==> config.mk <==
export PLATFORM = asap7
export DESIGN_NAME = broadcast_fork
export DESIGN_NICKNAME = d
export VERILOG_FILES = /design/src/rtl/broadcast_fork_pkg.sv /design/src/rtl/and_reduction.sv /design/src/rtl/broadcast_fork.sv
export SDC_FILE = /design/constraint.sdc
export NUM_CORES = 1
export LEC_CHECK = 0
export ABC_AREA = 1
export BUFFER_PORTS_ARGS = -buffer_cell BUFx4_ASAP7_75t_R
export CAP_MARGIN = 10
export CELL_PAD_IN_SITES_DETAIL_PLACEMENT = 1
export CELL_PAD_IN_SITES_GLOBAL_PLACEMENT = 2
export CORE_ASPECT_RATIO = 0.6
export CORE_UTILIZATION = 30
export CORNER = WC
export CTS_BUF_LIST = BUFx4_ASAP7_75t_R
export CTS_CLUSTER_DIAMETER = 40
export DETAILED_ROUTE_END_ITERATION = 8
export GPL_TIMING_DRIVEN = 0
export MAX_ROUTING_LAYER = M5
export PLACE_DENSITY = 0.83
export SETUP_SLACK_MARGIN = 10.0
export SYNTH_ARGS = -nofsm -noshare
export SYNTH_HDL_FRONTEND = slang
export SYNTH_SLANG_ARGS = --single-unit
==> constraint.sdc <==
# times in ps, capacitances in fF
create_clock -name clk_i -period 370 [get_ports clk_i]
set_clock_uncertainty 20 [all_clocks]
set_input_delay 18.5 -clock clk_i [delete_from_list [all_inputs] [get_ports clk_i]]
set_output_delay 18.5 -clock clk_i [all_outputs]
set_load 2 [all_outputs]
==> src/rtl/broadcast_fork_pkg.sv <==
// Shared defaults for the broadcast fork slice.
package broadcast_fork_pkg;

    localparam int unsigned DefaultNumElem   = 4;
    localparam int unsigned DefaultDataWidth = 64;

endpackage

==> src/rtl/and_reduction.sv <==
// Bitwise AND across NUM_ELEM packed elements of ELEM_WIDTH bits each.
module and_reduction #(
    parameter int unsigned NUM_ELEM   = 4,
    parameter int unsigned ELEM_WIDTH = 1
) (
    input  logic [NUM_ELEM*ELEM_WIDTH-1:0] data_i,
    output logic [ELEM_WIDTH-1:0]          data_o
);

    always_comb begin
        data_o = '1;
        for (int unsigned i = 0; i < NUM_ELEM; i++) begin
            data_o &= data_i[i*ELEM_WIDTH +: ELEM_WIDTH];
        end
    end

endmodule

==> src/rtl/broadcast_fork.sv <==
// Single-entry registered broadcast: one upstream word is held until every
// consumer has taken it exactly once.
module broadcast_fork
    import broadcast_fork_pkg::*;
#(
    parameter int unsigned NUM_ELEM   = DefaultNumElem,
    parameter int unsigned DATA_WIDTH = DefaultDataWidth
) (
    input  logic                  clk_i,
    input  logic                  rst_i,
    input  logic                  flush_i,
    input  logic [DATA_WIDTH-1:0] data_i,
    input  logic                  data_valid_i,
    output logic                  data_ready_o,
    output logic [DATA_WIDTH-1:0] data_o,
    output logic [NUM_ELEM-1:0]   data_valid_o,
    input  logic [NUM_ELEM-1:0]   data_ready_i
);

    logic                  full_q;
    logic [DATA_WIDTH-1:0] data_q;
    logic [NUM_ELEM-1:0]   pending_q;
    logic [NUM_ELEM-1:0]   done;
    logic                  all_done;
    logic                  in_hs;

    and_reduction #(
        .NUM_ELEM   (NUM_ELEM),
        .ELEM_WIDTH (1)
    ) u_all_done (
        .data_i (done),
        .data_o (all_done)
    );

    // Ready depends on consumer readies so a retiring entry can be replaced without a bubble.
    always_comb begin
        done         = ~pending_q | data_ready_i;
        data_valid_o = {NUM_ELEM{full_q}} & pending_q;
        data_ready_o = ~flush_i & (~full_q | all_done);
        in_hs        = data_valid_i & data_ready_o;
        data_o       = data_q;
    end

    always_ff @(posedge clk_i) begin
        if (rst_i || flush_i) begin
            full_q    <= 1'b0;
            pending_q <= '0;
        end else if (in_hs) begin
            full_q    <= 1'b1;
            data_q    <= data_i;
            pending_q <= '1;
        end else if (full_q && all_done) begin
            full_q    <= 1'b0;
            pending_q <= '0;
        end else if (full_q) begin
            pending_q <= pending_q & ~data_ready_i;
        end
    end

endmodule
### Yosys cells after proc, flatten, opt, wreduce, memory -nomap -nowiden

Index checks and enable logic that the tools add are counted.

* flip-flop bits (word level): 69
* latch bits: 0
* RAM bits: 0
* bits in read-only memories: 0
* input bits: 72
* output and inout bits: 69
* word-level logic and storage cells: 27
* memories kept: 0

* add/sub/neg operators: 0
* multipliers: 0
* div/mod/pow operators: 0
* order comparisons: 0
* equal/unequal tests: 0
* shift-type cells: 0
* multiplexer cells: 5
* bitwise operators: 14
* reduce and logical (&&, ||, !) cells: 5

Operators with widths (count)
* $mux 4: 3
* $and 4x4->4: 2
* $not 4->4: 2
* $and 1x1->1: 5
* $or 4x4->4: 1
* $not 1->1: 3
* $reduce_bool 3->1: 1
* $mux 1: 2
* $reduce_and 2->1: 1
* $reduce_bool 2->1: 1
* $logic_and 1x1->1: 1
* $logic_or 1x1->1: 1
* $or 1x1->1: 1

### Longest topological paths before layout

Gate-level depths: netlist of run 1.

* word-level depth: 9
* depth in mapped cells: 9
* mapped depth without buffers: 7

### Cells and area by module

A second synthesis of run 1 with hierarchy kept.

* cell total of the unflattened synthesis: 394
* area total of the unflattened synthesis: 49.310 sq um

By module, submodules not included
* broadcast_fork: times used 1, cells an instance 391, area an instance 48.872 sq um, seq. area each 20.120 sq um
* and_reduction: times used 1, cells an instance 3, area an instance 0.437 sq um, seq. area each 0.000 sq um

### Least setup slack after synthesis of run 1

Ideal clock, no wire load.

* path type: register to register
* from: reg pending_q[2]
* to: reg data_q[15] (netlist: data_o[15])
* setup time: 30.0 ps
* arrival: 361.6 ps
* data required time: 320.0 ps
* setup slack: -41.6 ps
* stages on the path, launching flop included: 10
* path buffers: 2
* period minus slack after synthesis: 411.6 ps
* cells stage by stage: DFFHQNx1 NOR2x1 NOR2x1 AOI21x1 NOR2x2 NAND2x2 BUFx6f BUFx12f OAI21x1 NAND2x2

* word-level cells in the longest chain between the ends: 8

Ends and longest elaborated chain
* start, declared: RTL line broadcast_fork.sv:22 `logic [NUM_ELEM-1:0] pending_q;`
* start signal, assigned: RTL line broadcast_fork.sv:56 `pending_q <= pending_q & ~data_ready_i;`
* $not 4->4: RTL line broadcast_fork.sv:37 `done = ~pending_q | data_ready_i;`
* $or 4x4->4: RTL line broadcast_fork.sv:37
* $and 1x1->1 (2 in series): RTL line and_reduction.sv:13 `data_o &= data_i[i*ELEM_WIDTH +: ELEM_WIDTH];`
* $or 1x1->1: RTL line broadcast_fork.sv:39 `data_ready_o = ~flush_i & (~full_q | all_done);`
* $and 1x1->1: RTL line broadcast_fork.sv:39
* named net data_ready_o: RTL line broadcast_fork.sv:14 `output logic data_ready_o,`
* $and 1x1->1: RTL line broadcast_fork.sv:40 `in_hs = data_valid_i & data_ready_o;`
* $reduce_and 2->1 (no source line)
* end signal, assigned: RTL line broadcast_fork.sv:50 `data_q <= data_i;`
* end, declared: RTL line broadcast_fork.sv:21 `logic [DATA_WIDTH-1:0] data_q;`

The timed path passes the listed nets, and every way through them passes these cells.
A chain may end at the register's enable or synchronous reset.

### Worst setup path in the final report of run 1

* from: reg pending_q[3]
* to: reg data_q[19] (netlist: data_o[19])

* word-level cells in the longest chain between the ends: 7

Ends and longest elaborated chain (RTL line)
* $not 4->4: broadcast_fork.sv:37
* $or 4x4->4: broadcast_fork.sv:37
* $and 1x1->1: and_reduction.sv:13
* $or 1x1->1: broadcast_fork.sv:39
* $and 1x1->1: broadcast_fork.sv:39
* $and 1x1->1: broadcast_fork.sv:40
* $reduce_and 2->1 (no source line)

Every way passes these cells.

==> summary.md, run 1 <==
| Metric | Value |
|---|---|
| Run status | complete, but fails checks |
| Violations in the final reports | negative setup slack |
| Area added between synthesis and finish | 63.6% |
| Post-Route Utilization | 0.506 |
| Global-route congestion overflow total | 0 |
| Top-area cell type share of the netlist area | 0.380 |
| Ys async rst share | 0 |
| Register bit count reported by yosys | 69 |
| Post-synthesis average cell area | 0.139 sq um |
| Cell depth of the worst min-delay path | 5 |
| Top achievable clock speed | approximately 2.5 GHz |
| Final worst-path setup slack | -23.0 ps |
| Via count of the first global-routing pass | roughly 4.7k |
| Starting density of the core | 0.309 |
| Worst IR drop on VDD | approximately 1.9 mV |
| Weighted congestion reported at the end of routability-driven placement | 0.566 |
| Max FO, Critical Path | 6 |
| Number of port buffers | 140 |
| Critical Path Slowest Stage Cell | DFFHQNx1_ASAP7_75t_R |
| Deepest clock path buffer count | 2 |
| Die span in y | 12.3 um |
| TritonCTS buffer count | 9 |
| Post-synthesis instance area | about 53 sq um |
| Part of the total power dissipated in the clock network | 0.194 |
| Number of primary I/O pins | about 140 |
| Synth unique cells | 17 |
| Net total in the final layout | approximately 780 |
| Sequential-to-total area share from yosys stat | 0.380 |
| Psw | 0.183 mW |
| Number of cells traversed by the worst register-to-register path | 9 |
| Drt drc | 0 |
| Core Rows | 37 |
| Crit path launch type | flop |
| Total negative setup slack | -1194 ps |
| Cell type with the largest total area after synthesis | DFFHQNx1_ASAP7_75t_R |
| First-pass GRT wire length | roughly 2400 um |
| Worst Tran Pin Value | about 140 ps |
| Count of final hold-check violations | 0 |
| Total wire length after detailed routing | 1530 um |
| Post-synthesis instance total | around 380 |
| Placed insts | between 500 and 600 |
| Average via count per standard cell | 5.72 |
| Worst-case headroom to the max-slew limit | 0.549 |
| Number of maximum-capacitance constraint violations | 0 |
| Leakage power | 1010 nW |
| Worst hold-check path type | primary input to flop |
| Pin count of the biggest net entering global routing | 13 |
| Post-synth net total | 454 |
| Final cell count without fillers | around 790 |
| Slew Limit Fails | 0 |
| Data arrival time of the critical path | roughly 450 ps |
| Sw frac | 0.332 |
| Post-route fraction of the period consumed by the critical path | 1.06 |
| Critical path's largest stage delay | 92 ps |
| Reg power frac | 0.407 |
| Start-to-end type of the worst setup path | flop to flop |
| WL/cell | 1.94 um |
| Crit path capture type | flop |
| Synth top cells by count | 69 x DFFHQNx1_ASAP7_75t_R, 68 x INVx1_ASAP7_75t_R, 64 x NAND3x1_ASAP7_75t_R, 64 x OAI21x1_ASAP7_75t_R, 45 x NAND2x1_ASAP7_75t_R |
| HPWL Detailed | 1000 um |
| Internal Power | between 0.3 and 0.4 mW |
| Layout cell share with drive strength beyond 1 | 0.551 |
| Via count of the routed design | around 4.5k |
| Setup-violating endpoint count in the final report | between 60 and 70 |
| Library cell used as clock root buffer | BUFx4_ASAP7_75t_R |
| Critical path, cell by cell | NOR2x1, NOR2x1, AOI21x1, NOR2x2, NAND2x2, BUFx6f, BUFx6f, OAI21x1, NAND2x2 |
| Most frequently used cell type in the post-synthesis netlist | DFFHQNx1_ASAP7_75t_R |
| Power Density | around 6400 nW/um^2 |
| Combined global-route utilization of all metal layers | 0.106 |
| Worst-case hold slack | between 4 and 5 ps |
| Unrepaired setup endpoints after global routing | yes |
| CTS H-tree lvls | 3 |
| Detail Route Antenna Nets | 0 |
| Power consumption | about 0.55 mW |
| Number of diodes added for antenna fixing | 0 |
| Clock-pin slew on the worst setup and hold paths | ~36 ps |
| Sink count of the clock tree | 69 |
| Area of the core | 171 sq um |
| TritonCTS clock tree | done |
| Initial DRC count | between 70 and 80 |
| Die outline width | 19.1 um |
| Die ar. | around 240 sq um |
| Most used flip-flop cell after synthesis | DFFHQNx1_ASAP7_75t_R |
| Gate power share | 0.399 |
| Insertion delay to the later sink of the worst-skew pair | slightly above 90 ps |
| Required time of the critical path | 424 ps |
| Count of warnings emitted by yosys | 1 |
| Largest cells by area after synthesis | DFFHQNx1_ASAP7_75t_R 38%, NAND3x1_ASAP7_75t_R 19%, OAI21x1_ASAP7_75t_R 14% |
| Shortest clock period the worst path allows after layout | 393 ps |
| Number of search-and-repair iterations in the first detailed-routing pass | 4 |
## timing repair
item / in CTS / in global routing
setup buffers: 10 / 2
gates cloned: 9 / 0
setup endpoints to repair: 69 / 69
pin swaps: 7 / 18
gates resized for setup: 35 / 12
hold buffers: 128 / 30
endpoints found under the hold margin: 69 / 24
## sequential cells by signal, indices dropped and copies added, names as in the netlist
register / flops
data_o: 64
pending_q: 4
full_q: 1
## worst paths after layout
path                     start         end  slack, ps
hold / removal       data_i[4]   data_o[4]          5
setup / recovery  pending_q[3]  data_o[19]        -23
hold reg to reg     data_o[41]  data_o[41]         71
setup reg to reg  pending_q[3]  data_o[19]        -23
## layer usage
layer  vias to the layer above  wire, um  track usage
M3                         220       677        0.154
M7                           -         0            -
M2                        2369       649        0.180
M1                        1848         -            -
M4                          84       133       0.0416
M6                           0         0            -
M5                           0        72       0.0230
## stage by stage
| stage | area [sq um] | worst slack [ps] |
|---|---|---|
| after floorplan | 53.0 | -41.4 |
| after global placement | 69.4 | -61.6 |
| after detailed placement | 69.4 | -69.6 |
| after CTS | 83.1 | -22.7 |
| after global routing | 86.5 | -39.8 |
| final | 86.5 | -23.0 |
## kinds of logic (layout without fill, tap and decap cells)
logic type      count (synthesis)  count (layout)  synth area share
flops                          69              69             0.380
buf+inv                        97             430             0.108
simple gates                  142             144             0.351
compound gates                 74              74             0.161
## final cells by class
cell class | instances | area, sq um
fill | 1174 | 84.5
tap | 74 | 2.16
timing repair buffer | 317 | 27.9
sequential | 69 | 20.1
inverter | 68 | 2.97
multi-input combinational | 218 | 28.6
clock inverter | 7 | 0.510
buffer | 29 | 3.37
clock buffer | 9 | 0.919
## critical path: cells and delay by family, from the launching register on
kind | cells | cell delay, ps
AND/OR/NAND/NOR | 5 | 128
AO/OA/AOI/OAI | 2 | 55
buffers and inverters | 2 | 75
flip-flops | 1 | 92
## cells in the final DEF, fill, tap and decap left out, drive strengths merged
master and instances:
NOR3 3, AO21 4, BUF 355, NAND3 64
INV 75, OA211 1, OAI21 64, NOR2 11
NAND2 66, AOI21 5, DFFHQN 69
## power groups by stage
stage	clock [mW]	sequential, mW	combinational [mW]
6_report	0.107	0.224	0.220
5_1_grt	0.116	0.225	0.232
3_5_place_dp	0	0.231	0.191
3_3_place_gp	0	0.231	0.189
2_1_floorplan	0	0.230	0.112
4_1_cts	0.109	0.224	0.216
(Power assumes the default switching activity.)
==> inputs of run 2 (changes only) <==
- SKIP_CTS_REPAIR_TIMING: default -> 1
==> summary.md, run 2 (synthesis results as in run 1) <==
| Metric | Value |
|---|---|
| Run status | complete, but fails checks |
| Violations in the final reports | negative hold slack, negative setup slack |
| Number of maximum-capacitance constraint violations | 0 |
| Unrepaired setup endpoints after global routing | yes |
| Average via count per standard cell | roughly 5.7 |
| Die span in y | approximately 12 um |
| Critical path, cell by cell | NOR2x1, NOR2x1, AOI21x1, NOR2x2, NAND2x2, BUFx6f, BUFx6f, OAI21x1, NAND2x2 |
| Total wire length after detailed routing | between 1000 and 1500 um |
| Sink count of the clock tree | ~70 |
| Layout cell share with drive strength beyond 1 | 0.521 |
| Pin count of the biggest net entering global routing | 13 |
| Dominant delay contributor by cell family on the critical path | simple AND/OR/NAND/NOR gates |
| Worst hold-check path type | primary input to flop |
| Reg2reg end | data_o[33] |
| Power Density | ~6500 nW/um^2 |
| Start-to-end type of the worst setup path | flop to flop |
| Number of primary I/O pins | approximately 140 |
| Leakage power | between 1000 and 1500 nW |
| Area added between synthesis and finish | 59.3% |
| WL/cell | between 1.5 and 2 um |
| Via count of the first global-routing pass | ~3.9k |
| Net total in the final layout | 754 |
| Number of flip-flops in the largest register | between 60 and 70 |
| Global-route congestion overflow total | 0 |
| Combined global-route utilization of all metal layers | 0.0896 |
| M4 routed WL | ~140 um |
| Final worst-path setup slack | -40.8 ps |
| Cell depth of the worst min-delay path | 3 |
| First-pass GRT wire length | around 2000 um |
| M2 Track Usage GR | 0.163 |
| Weighted congestion reported at the end of routability-driven placement | 0.566 |
| Total of fill cells in the finished design | between 1k and 1.5k |
| Slew Limit Fails | 0 |
| Die ar. | 235 sq um |
| Critical R2R Launch | pending_q[3] |
| M3 routed WL | roughly 640 um |
| Reg2Reg Setup Slack | -41 ps |
| Crit path launch type | flop |
| Required time of the critical path | around 420 ps |
| Critical Path Slowest Stage Cell | DFFHQNx1_ASAP7_75t_R |
| CTS H-tree lvls | 3 |
| Worst-case headroom to the max-slew limit | 0.654 |
| Worst-case hold slack | -43.4 ps |
| Shortest clock period the worst path allows after layout | 411 ps |
| Clock-pin slew on the worst setup and hold paths | about 36 ps |
| Worst Tran Pin Value | around 110 ps |
| Most common cell after layout, fill and taps aside | BUFx2_ASAP7_75t_R |
| Deepest clock path buffer count | 2 |
| Post-route fraction of the period consumed by the critical path | 1.11 |
| Max FO, Critical Path | 6 |
| HPWL Detailed | about 1000 um |
| Critical path's largest stage delay | just under 100 ps |
| Count of final hold-check violations | 11 |
| Data arrival time of the critical path | between 400 and 500 ps |
| M3 usage in global routing | 0.116 |
| Number of cells traversed by the worst register-to-register path | 9 |
| Area of the core | 171 sq um |
| Core Rows | 37 |
| Worst hold start | data_i[34] |
| Detail Route Antenna Nets | 0 |
| Library cell used as clock root buffer | BUFx4_ASAP7_75t_R |
| Power consumption | between 0.5 and 0.6 mW |
| Number of diodes added for antenna fixing | 0 |
| TritonCTS clock tree | done |
| Crit path capture type | flop |
| Drt drc | 0 |
| Die outline width | around 19 um |
| Number of search-and-repair iterations in the first detailed-routing pass | 3 |
| Top achievable clock speed | roughly 2.4 GHz |
| DRT M2 WL | 616 um |
| M4 Use GR | 0.0379 |
| Via count of the routed design | between 4k and 5k |
| TritonCTS buffer count | 9 |
| Initial DRC count | 67 |
| Top Usage Layer GRT | M2 |
| Insertion delay to the later sink of the worst-skew pair | slightly above 90 ps |
| Most used cells in the layout excluding fill and tap cells | 151 x BUFx2_ASAP7_75t_R, 150 x BUFx4_ASAP7_75t_R, 69 x DFFHQNx1_ASAP7_75t_R |
| Count of buffer and inverter cells on the critical path | 2 |
| Hold path endpoint | data_o[34] |
| Worst IR drop on VDD | 1.83 mV |
| Setup-violating endpoint count in the final report | 65 |
| Starting density of the core | 0.309 |
| Number of port buffers | 140 |
run 2: cell count changes in the layout (fill, tap and decap cells not counted), sizes merged:
cell	change
BUF	-28
NOR3	-2
run 2: routing by layer:
| layer | vias up | part of all wire |
|---|---|---|
| M1 | 1791 | - |
| M5 | 0 | 0.048 |
| M6 | 0 | 0 |
| M3 | 224 | 0.44 |
| M7 | - | 0 |
| M4 | 80 | 0.093 |
| M2 | 2261 | 0.42 |
run 2: worst register-to-register path, stage delays in order, from the launching register on:
cell	delay [ps]
DFFHQNx1_ASAP7_75t_R	99
NOR2x1_ASAP7_75t_R	29
NOR2x1_ASAP7_75t_R	23
AOI21x1_ASAP7_75t_R	34
NOR2x2_ASAP7_75t_R	32
NAND2x2_ASAP7_75t_R	34
BUFx6f_ASAP7_75t_R	43
BUFx6f_ASAP7_75t_R	35
OAI21x1_ASAP7_75t_R	21
NAND2x2_ASAP7_75t_R	21
run 2: worst max path at each step:
stage	from	endpoint	slack, ps	cells past startpoint
3_5_place_dp	pending_q[3]	data_o[30]	-70	9
5_1_grt	pending_q[3]	data_o[33]	-62	9
2_1_floorplan	pending_q[3]	data_o[15]	-41	9
3_3_place_gp	pending_q[3]	data_o[28]	-62	9
6_report	pending_q[3]	data_o[33]	-41	9
4_1_cts	pending_q[3]	data_o[26]	-74	9
run 2: metrics by stage:
| stage | instance area (sq um) | utilization | worst slack (ps) | setup TNS, ps | cells |
|---|---|---|---|---|---|
| 6_report | 84.3 | 0.493 | -40.8 | -2200 | 761 |
| 5_1_grt | 84.3 | 0.493 | -61.6 | -3412 | 761 |
| 4_1_cts | 70.9 | 0.414 | -74.3 | -3750 | 612 |
| 3_5_place_dp | 69.4 | 0.406 | -69.6 | -3323 | 596 |
| 3_3_place_gp | 69.4 | 0.406 | -61.6 | -2942 | 596 |
| 2_1_floorplan | 53.0 | - | -41.4 | -1527 | 382 |
run 2: power by group:
| part | internal, mW | switching [mW] | total, mW |
|---|---|---|---|
| clock | 0.0403 | 0.0666 | 0.107 |
| combinational | 0.110 | 0.106 | 0.216 |
| sequential | 0.216 | 0.00766 | 0.224 |
run 2: cell type report:
class | instances | area [sq um] | share of cell area
Inverter | 68 | 2.97 | 0.0353
Clock inverter | 7 | 0.510 | 0.00605
Tap cell | 74 | 2.16 | 0.0256
Sequential cell | 69 | 20.1 | 0.239
Clock buffer | 9 | 0.919 | 0.0109
Buffer | 28 | 4.08 | 0.0484
Multi-Input combinational cell | 216 | 27.1 | 0.321
Timing Repair Buffer | 290 | 26.4 | 0.314
